--- src/rtl/prio_arbiter.sv ---
// Request arbiter with a registered, sticky grant and a valid/ready output handshake.
// Defining PRIO_ARB_RR_EN selects round-robin arbitration; without it, the highest-index request wins.
module prio_arbiter #(
  parameter int N = 8,
  parameter int W = $clog2(N)
) (
  input  logic         clk,
  input  logic         reset,
  input  logic         en,
  input  logic [N-1:0] req,
  input  logic         ready,
  output logic         valid,
  output logic [N-1:0] grant,
  output logic [W-1:0] grant_idx,
  output logic         fsm_state
);

  // Handshake: a grant is offered while valid=1 and is consumed on any rising edge
  // where valid=1 and ready=1. The grant holds steady until it is consumed.
  typedef enum logic {IDLE = 1'b0, HOLD = 1'b1} state_t;

  state_t         state_q, state_d;
  logic [W-1:0]   idx_q, idx_d;
  logic [W-1:0]   win;
  logic           handshake;

  assign handshake = (state_q == HOLD) && ready;

`ifdef PRIO_ARB_RR_EN
  logic [W-1:0] ptr;

  // Search downward from ptr, wrapping from 0 back to N-1.
  always_comb begin
    logic found;
    int   j;
    win   = '0;
    found = 1'b0;
    j     = 0;
    for (int k = 0; k < N; k++) begin
      j = int'(ptr) - k;
      if (j < 0) j = j + N;
      if (!found && req[W'(j)]) begin
        win   = W'(j);
        found = 1'b1;
      end
    end
  end

  always_ff @(posedge clk or posedge reset) begin
    if (reset) begin
      ptr <= W'(N - 1);
    end else if (handshake) begin
      ptr <= (idx_q == '0) ? W'(N - 1) : idx_q - W'(1);
    end
  end
`else
  // The ascending scan lets the highest set bit overwrite any lower one.
  always_comb begin
    win = '0;
    for (int i = 0; i < N; i++) begin
      if (req[W'(i)]) win = W'(i);
    end
  end
`endif

  always_ff @(posedge clk or posedge reset) begin
    if (reset) begin
      state_q <= IDLE;
      idx_q   <= '0;
    end else begin
      state_q <= state_d;
      idx_q   <= idx_d;
    end
  end

  always_comb begin
    state_d   = state_q;
    idx_d     = idx_q;
    valid     = 1'b0;
    grant     = '0;
    grant_idx = '0;
    fsm_state = state_q;
    case (state_q)
      IDLE: begin
        if (en && (|req)) begin
          state_d = HOLD;
          idx_d   = win;
        end
      end
      HOLD: begin
        valid     = 1'b1;
        grant     = N'(1) << idx_q;
        grant_idx = idx_q;
        if (ready) begin
          if (en && (|req)) begin
            idx_d = win;
          end else begin
            state_d = IDLE;
            idx_d   = '0;
          end
        end
      end
      default: begin
        state_d = IDLE;
        idx_d   = '0;
      end
    endcase
  end

endmodule

--- config.mk ---
export PLATFORM = asap7
export DESIGN_NAME = prio_arbiter
export DESIGN_NICKNAME = d
export VERILOG_FILES = /design/src/rtl/prio_arbiter.sv
export SDC_FILE = /design/constraint.sdc
export NUM_CORES = 1
export LEC_CHECK = 0
export ABC_CLOCK_PERIOD_IN_PS = 495
export CAP_MARGIN = 20
export CORE_AREA = 1 1 5.1 5.3
export CORNER = WC
export DETAILED_ROUTE_END_ITERATION = 6
export DIE_AREA = 0 0 6.1 6.3
export DONT_BUFFER_PORTS = 1
export PLACE_DENSITY = 0.4
export SLEW_MARGIN = 20
export SYNTH_ARGS = -nofsm -noshare
export SYNTH_HDL_FRONTEND = slang
export SYNTH_SLANG_ARGS = --single-unit
--- constraint.sdc ---
# times in ps, capacitances in fF
create_clock -name clk -period 495 [get_ports clk]
set_input_delay 148.5 -clock clk [delete_from_list [all_inputs] [get_ports clk]]
set_output_delay 148.5 -clock clk [all_outputs]
set_load 5 [all_outputs]
==> flow_summary.json, run 1 <==
{
  "final_cell_area_um2": 4.91,
  "drt-m2-wl_um": 27,
  "rows": 15,
  "drtPass1Iterations": 2,
  "setup_violations": 0,
  "drt-vias-per-instance": 4.03,
  "clk_latency_ps": 49,
  "p_per_area_nw_per_um2": 4730,
  "startpoint_type": "flip-flop",
  "yosys-top-cells-area": "DFFASRHQNx1 (31%), BUFx2 (12%), OA21x2 (8.3%), AO21x1 (7.1%), OAI21x1 (6.3%)",
  "synth_common_cells": "BUFx2 (6), INVx1 (4), AO21x1 (3), DFFASRHQNx1 (3), OA21x2 (3)",
  "synth_compound_area_share_pct": 29.1,
  "syn_area_per_cell_um2": 0.109,
  "start_util_pct": 22.6,
  "overflow": 0,
  "regArea_um2": 1.14,
  "synthArstFlopShare_pct": 100,
  "grt_usage_pct": 2.79,
  "final_max_slew_viol_count": 0,
  "hold_viol": 0,
  "nFillCells": 101,
  "synth.distinct_cells": 16,
  "multiInputGateArea_um2": 1.81,
  "endpoint_kind": "output port",
  "skew_ps": 1.42,
  "synth_area_leader_cell": "DFFASRHQNx1",
  "cts_buffers": 3,
  "synthesis.area_um2": 3.70,
  "drcViolationCount": 0,
  "numPortBuffers": 0,
  "power_uw": 23.3,
  "routedWlPerCell_um": 1.15,
  "yosysWarnings": 1,
  "cp_data_arrival_time_ps": 267,
  "drive_above_1_share_pct": 34.1,
  "layout.cells.non_filler": 71,
  "vdd_drop_max_v": 0.00105,
  "synth_most_common_cell": "BUFx2",
  "dp_cells": 67,
  "io-pin-count": 25,
  "relSlewSlack_pct": 69.3,
  "wirelength_um": 82,
  "core_area_um2": 16.4,
  "ant_nets": 0,
  "fmaxAchievable_mhz": 2410,
  "cts.clk_slew.worst_paths_ps": 14,
  "place_area_um2": 4.62,
  "power.leakage_nw": 37.3,
  "synth_top_area_share_pct": 30.7,
  "cts_hold_buf": 0,
  "ctsResizeCount": 0,
  "tightest_slew_ps": 98.3,
  "drt_iter0_markers": 2,
  "tritoncts": "built",
  "numClockSinks": 3,
  "areaGrowthSynthToFinish_pct": 32.7,
  "htreeDepth": 1,
  "nNetsFinal": 54,
  "clock-root-buffer": "BUFx2",
  "hpwlAfterDp_um": 74.9,
  "vias": 286,
  "cp_max_fo": 5,
  "crit_required_ps": 347,
  "die_h_um": 6.30,
  "dr_wl_m3_um": 30,
  "critical_path_class": "flip-flop to output port",
  "rsz0062_at_grt": "false",
  "synthAdderAreaFrac_pct": 0,
  "synthCells": 34,
  "dieArea_um2": 38.4,
  "drv_cap": 0,
  "period_share_pct": 83.9,
  "synthSimpleGateAreaFrac_pct": 19.7,
  "finalSetupTns_ps": 0,
  "grt_max_degree": 6,
  "ys_seq_area_share_pct": 30.7,
  "antenna_cells": 0,
  "synth_ff_type": "DFFASRHQNx1",
  "die_x_um": 6.10,
  "hold_class": "primary input to asynchronous set/reset pin",
  "synth-seq-cells": 3,
  "cts_setup_buffers": 0,
  "clock_path_buffers": 2,
  "synth_comb_area_leader": "compound AO/OA/AOI/OAI gates",
  "wl_m4_um": 16,
  "status": "finished, final reports clean",
  "period_needed_ps": 415,
  "first_global_vias": 334,
  "yosys.area_share.xor_xnor_pct": 0,
  "grt_pass1_wl_um": 131,
  "place.gp.congestion": 0.497
}
## kinds of logic (layout without fill, tap and decap cells)
logic type / count (synthesis) / count (layout)
AND/OR/NAND/NOR: 8 / 8
AO/OA/AOI/OAI: 10 / 10
flip-flops: 3 / 3
buffers and inverters: 11 / 12
other: 2 / 8
## sequential cells by signal, summed over array words and instances (netlist names)
register / flops
idx_q: 2
fsm_state: 1
## report_power, final
group	leakage, nW	internal [mW]	switching, mW	total [mW]
Combinational	26.2	0.00246	0.00550	0.00799
Clock	3.77	0.00626	0.00270	0.00897
Sequential	7.33	0.00532	0.000985	0.00631
## path summary, 6_finish.rpt
| check | startpoint | end | slack (ps) | cells past startpoint |
|---|---|---|---|---|
| min in group clk | req[2] | idx_q[1]$_DFFE_PP0P_ | 105 | 2 |
| hold reg to reg | idx_q[1]$_DFFE_PP0P_ | idx_q[1]$_DFFE_PP0P_ | 124 | 2 |
| hold / removal | reset | idx_q[0]$_DFFE_PP0P_ | 80 | 1 |
| max in group asynchronous | reset | fsm_state$_DFF_PP0_ | 401 | 1 |
| setup / recovery | fsm_state$_DFF_PP0_ | grant[3] | 80 | 2 |
| setup reg to reg | fsm_state$_DFF_PP0_ | idx_q[0]$_DFFE_PP0P_ | 183 | 4 |
## through the flow
step                      util, %  setup WS, ps  hold WS (ps)
final                        30.0          79.6          80.2
after global routing         30.0          69.9          80.5
after CTS                    30.0          77.4          80.8
after detailed placement     28.2           132           124
after global placement       28.2           136           127
after floorplan                 -           106           117
## critical path, stage by stage, from the launching register on
cell and delay (ps):
DFFASRHQNx1 119, OR3x1 55, INVx1 43
## placed cells by master, fill, tap and decap left out
| master | count |
|---|---|
| BUFx2 | 7 |
| NOR2x1 | 2 |
| DFFASRHQNx1 | 3 |
| OA21x2 | 3 |
| AO21x2 | 1 |
| TIEHIx1 | 3 |
| AOI211x1 | 1 |
| AND2x2 | 2 |
| TIELOx1 | 5 |
| OR4x1 | 2 |
| AND3x1 | 1 |
| INVx1 | 4 |
| OAI21x1 | 2 |
| OR3x1 | 1 |
| AO21x1 | 3 |
| INVx2 | 1 |
## metal layers
| metal | track usage, % | vias to the layer above | part of all wire [%] |
|---|---|---|---|
| M7 | 0 | - | 0 |
| M6 | 0 | 0 | 0 |
| M5 | 2.29 | 0 | 8.5 |
| M4 | 2.98 | 13 | 20 |
| M3 | 4.31 | 30 | 37 |
| M2 | 4.61 | 132 | 33 |
| M1 | - | 111 | - |
## cell type report
class,instances,area share (%)
clock buffer,4,5.93
inverter,5,4.75
tap,30,17.8
multi-input combinational,18,36.8
tie,8,7.12
sequential,3,23.1
timing repair buffer,3,4.45
No activity file was read; power rests on OpenSTA's default activity.
==> run 2, diff against run 1 <==
Settings changed: ABC_CLOCK_PERIOD_IN_PS 495 to 360, PLACE_DENSITY 0.4 to 0.41.
Clock period 495 ps to 360 ps, I/O delays scaled along.
==> run 2 against run 1 <==
- the flow now finishes with violations (negative setup slack)
- setup slack worse by 82 ps
- highest routed layer unchanged
- register-to-register slack worse by 140 ps
- die area unchanged
- cell count grew 2.8%
- power is 44% higher
- utilization up 2.3 points
- non-clock buffer count rose by 2
==> flow_summary.json, run 2 (synthesized netlist as in run 1, its figures left out) <==
{
  "grt_pass1_wl_um": 134,
  "cts.clk_slew.worst_paths_ps": 14,
  "path_cells": "OR3x1 -> INVx2",
  "crit_family": "flip-flops",
  "setup_violations": 1,
  "die_x_um": 6.10,
  "core_area_um2": 16.4,
  "dr_wl_m3_um": 25,
  "wl_m4_um": 23,
  "drv_cap": 0,
  "dp_slack_ps": 36.9,
  "relSlewSlack_pct": 73.5,
  "start_util_pct": 22.6,
  "violations": "negative setup slack",
  "rows": 15,
  "endpoint_kind": "output port",
  "final_common_cell": "BUFx2",
  "numPortBuffers": 0,
  "place_area_um2": 4.62,
  "critPathBufInv": 1,
  "period_share_pct": 101,
  "antenna_cells": 0,
  "final_cell_area_um2": 5.29,
  "numClockSinks": 3,
  "drt_iter0_markers": 6,
  "hold_class": "primary input to asynchronous set/reset pin",
  "skew_ps": 1.53,
  "vdd_drop_max_v": 0.00112,
  "cp_data_arrival_time_ps": 254,
  "fin_ws_ps": -1.99,
  "cp_slowest_cell": "DFFASRHQNx1",
  "grt_usage_pct": 2.98,
  "power_uw": 33.5,
  "routedWlPerCell_um": 1.11,
  "clock_path_buffers": 2,
  "io-pin-count": 25,
  "drt-vias-per-instance": 3.93,
  "htreeDepth": 1,
  "power.leakage_nw": 45.3,
  "vias": 287,
  "die_h_um": 6.30,
  "drtPass1Iterations": 3,
  "clk_latency_ps": 49,
  "drt-m2-wl_um": 26,
  "ant_nets": 0,
  "cp_max_fo": 5,
  "status": "finished, violations left",
  "final_cell_mix": "BUFx2 (6), TIELOx1 (5)",
  "cts_buffers": 3,
  "fmaxAchievable_mhz": 2760,
  "startpoint_type": "flip-flop",
  "hpwlAfterDp_um": 71.4,
  "wirelength_um": 81,
  "tightest_slew_ps": 84.7,
  "drcViolationCount": 0,
  "tritoncts": "built",
  "hold_viol": 0,
  "nFillCells": 96,
  "max_flop_register": "idx_q",
  "cts_hold_buf": 0,
  "drive_above_1_share_pct": 41.9,
  "final_util_pct": 32.3,
  "largest_reg_flops": 2,
  "place.gp.congestion": 0.515,
  "critical_path_class": "flip-flop to output port",
  "final_max_slew_viol_count": 0,
  "overflow": 0,
  "nNetsFinal": 56,
  "finalSetupTns_ps": -1.99,
  "p_per_area_nw_per_um2": 6340,
  "areaGrowthSynthToFinish_pct": 42.9,
  "critPathMaxStageDelay_ps": 118,
  "dieArea_um2": 38.4,
  "rsz0062_at_grt": "true",
  "first_global_vias": 310,
  "crit_required_ps": 252,
  "grt_max_degree": 6,
  "clock-root-buffer": "BUFx2",
  "period_needed_ps": 362
}
## run 2: changes by cell type in the layout (fill, tap and decap cells not counted), sizes merged
cell	previous run	this run
BUF	7	9
## run 2: path summary, 6_finish.rpt
check	slack, ps	cells past startpoint	to	startpoint
max	-2	2	grant[3]	fsm_state$_DFF_PP0_
min	40	1	idx_q[0]$_DFFE_PP0P_	reset
max reg2reg	39	5	idx_q[0]$_DFFE_PP0P_	fsm_state$_DFF_PP0_
min reg2reg	129	2	idx_q[1]$_DFFE_PP0P_	idx_q[1]$_DFFE_PP0P_
max in group asynchronous	307	1	fsm_state$_DFF_PP0_	reset
min in group clk	63	2	idx_q[1]$_DFFE_PP0P_	req[3]
## run 2: final cells by class
| cell class | count | area [µm²] | area share, % |
|---|---|---|---|
| sequential | 3 | 1.14 | 21.5 |
| multi-input combinational | 18 | 1.92 | 36.4 |
| clock buffer | 4 | 0.292 | 5.51 |
| tie | 8 | 0.350 | 6.61 |
| tap | 30 | 0.875 | 16.5 |
| inverter | 5 | 0.248 | 4.68 |
| timing repair buffer | 5 | 0.467 | 8.82 |
## run 2: where the power goes
| part | internal (mW) | switching (mW) | total, mW |
|---|---|---|---|
| Combinational | 0.00465 | 0.00785 | 0.0125 |
| Sequential | 0.00731 | 0.00134 | 0.00866 |
| Clock | 0.00861 | 0.00372 | 0.0123 |
| Total | 0.0206 | 0.0129 | 0.0335 |
## run 2: what timing repair did
action | in CTS | in global routing
gates resized for setup | 3 | 5
setup endpoints to repair | 6 | 8
cloned | 0 | 0
setup buffers | 2 | 0
## run 2: through the flow
stage / instances / hold slack, ps
global route: 73 / 37.2
CTS: 73 / 39.6
finish: 73 / 39.8
floorplan: 40 / 90.7
detailed placement: 67 / 91.9
global placement: 67 / 92.1
## run 2: layer usage
metal	GRT usage [%]	vias up	part of all wire [%]
M1	-	115	-
M2	5.74	128	32
M3	3.42	35	31
M4	3.67	9	28
M5	2.72	0	7.4
M6	0	0	0
M7	0	-	0
==> run 3, diff against run 2 <==
Settings changed: ABC_CLOCK_PERIOD_IN_PS 360 to 370, PLACE_DENSITY 0.41 to 0.4.
Clock period 360 ps to 370 ps, I/O delays scaled along.
==> run 3 against run 2 <==
- routed wire length is 3.7% higher
- combinational power is 11% lower
- sequential power is 2.8% lower
- the run now ends clean
==> flow_summary.json, run 3 (synthesized netlist as in run 1, its figures left out) <==
{
  "status": "finished, final reports clean",
  "max_flop_register": "idx_q",
  "skew_ps": 1.33,
  "period_share_pct": 99.0,
  "startpoint_type": "flip-flop",
  "relSlewSlack_pct": 73.0,
  "dp_slack_ps": 44.4,
  "ff2ff_path_depth": 5,
  "p_per_area_nw_per_um2": 6270,
  "antenna_cells": 0,
  "cp_data_arrival_time_ps": 255,
  "critical_path_class": "flip-flop to output port",
  "overflow": 0,
  "clock_path_buffers": 2,
  "critPathBufInv": 1,
  "internal_power_uw": 19.1,
  "grt_usage_pct": 2.81,
  "drcViolationCount": 0,
  "clock-root-buffer": "BUFx2",
  "power.leakage_nw": 40.3,
  "endpoint_kind": "output port",
  "io-pin-count": 25,
  "fin_ws_ps": 3.84,
  "tritoncts": "built",
  "seqPwrFrac_pct": 26.7,
  "htreeDepth": 1,
  "fmaxAchievable_mhz": 2730,
  "cp_slowest_cell": "DFFASRHQNx1",
  "grt_max_degree": 6,
  "core_area_um2": 16.4,
  "layout.cells.non_filler": 72,
  "largest_reg_flops": 2,
  "die_h_um": 6.30,
  "crit_family": "flip-flops",
  "final_common_cell": "BUFx2",
  "hold_class": "primary input to asynchronous set/reset pin",
  "path_cells": "OR3x1 -> INVx2",
  "cts_hold_buf": 0,
  "final_util_pct": 30.7,
  "die_x_um": 6.10,
  "startpoint": "idx_q[0]$_DFFE_PP0P_",
  "wirelength_um": 84,
  "power_uw": 31.5,
  "drtPass1Iterations": 2,
  "rrSetupSlack_ps": 45,
  "critical_path_depth": 2,
  "dieArea_um2": 38.4,
  "final_max_slew_viol_count": 0,
  "critPathMaxStageDelay_ps": 117,
  "dp_cells": 67,
  "drv_cap": 0,
  "reg2reg_from": "fsm_state$_DFF_PP0_",
  "clk_latency_ps": 49,
  "final_cell_mix": "BUFx2 (7), TIELOx1 (5)",
  "cts_buffers": 3,
  "drt-vias-per-instance": 4.00,
  "rsz0062_at_grt": "true",
  "vias": 288,
  "first_global_vias": 339,
  "start_util_pct": 22.6,
  "numClockSinks": 3,
  "clkPwrFrac_pct": 38.1,
  "comb_power_share_pct": 35.2,
  "vdd_drop_max_v": 0.00145,
  "ant_nets": 0,
  "reg2reg_to": "idx_q[0]$_DFFE_PP0P_",
  "cp_max_fo": 5,
  "crit_required_ps": 259,
  "power.switching_uw": 12.4,
  "period_needed_ps": 366,
  "areaGrowthSynthToFinish_pct": 35.8,
  "cts.clk_slew.worst_paths_ps": 14,
  "place.gp.congestion": 0.497,
  "p_sw_share_pct": 39.3,
  "tightest_slew_ps": 86.4,
  "numPortBuffers": 0,
  "setup_violations": 0,
  "routedWlPerCell_um": 1.17,
  "grt_pass1_wl_um": 132,
  "drt_iter0_markers": 2,
  "drive_above_1_share_pct": 40.5,
  "hold_viol": 0,
  "rows": 15,
  "nNetsFinal": 55,
  "hpwlAfterDp_um": 74.9
}
==> run 3: worst reg2reg max path, stage delays in order, from the launching register on <==
cell and delay [ps]:
DFFASRHQNx1 118, BUFx2 49, OA21x2 36, OA21x2 35, AOI211x1 24, AO21x2 32
==> run 3: worst max path at each step <==
stage / to
after floorplan: grant[0]
after global placement: grant[3]
after detailed placement: grant[3]
after CTS: grant[3]
after global routing: grant[3]
final: grant[3]
==> run 3: what timing repair did <==
action | CTS | global route
gates resized for setup | 3 | 0
setup buffers | 1 | 0
endpoints found under the setup margin | 4 | 3
==> run 3: routing by layer <==
| metal | global-route usage [%] | vias up | part of all wire (%) | wire [µm] |
|---|---|---|---|---|
| M7 | 0 | - | 0 | 0 |
| M6 | 0 | 0 | 0 | 0 |
| M5 | 2.29 | 0 | 8.3 | 7 |
| M4 | 2.98 | 12 | 20 | 17 |
| M3 | 4.39 | 32 | 38 | 32 |
| M2 | 4.61 | 131 | 31 | 26 |
| M1 | - | 113 | - | - |
==> run 3: area by class of cell <==
class / instances / area, µm²
repair buffers: 4 / 0.306
well taps: 30 / 0.875
fillers: 101 / 11.4
clock buffers: 4 / 0.292
inverters: 5 / 0.248
flip-flops and latches: 3 / 1.14
tie cells: 8 / 0.350
multi-input cells: 18 / 1.82
==> run 3: power by group through the flow <==
stage | Sequential (mW) | Clock [mW] | Combinational (mW)
6_report | 0.00842 | 0.0120 | 0.0111
4_1_cts | 0.00843 | 0.0121 | 0.0112
3_3_place_gp | 0.00849 | 0 | 0.0107
5_1_grt | 0.00848 | 0.0125 | 0.0116
2_1_floorplan | 0.00832 | 0 | 0.0104
3_5_place_dp | 0.00853 | 0 | 0.0107
==> run 3: through the flow <==
stage / instance area (µm²) / setup TNS, ps / hold slack (ps)
global route: 5.03 / -5.38 / 43.0
CTS: 5.03 / 0 / 43.3
floorplan: 3.97 / 0 / 93.7
detailed placement: 4.62 / 0 / 94.9
finish: 5.03 / 0 / 42.6
global placement: 4.62 / 0 / 94.9
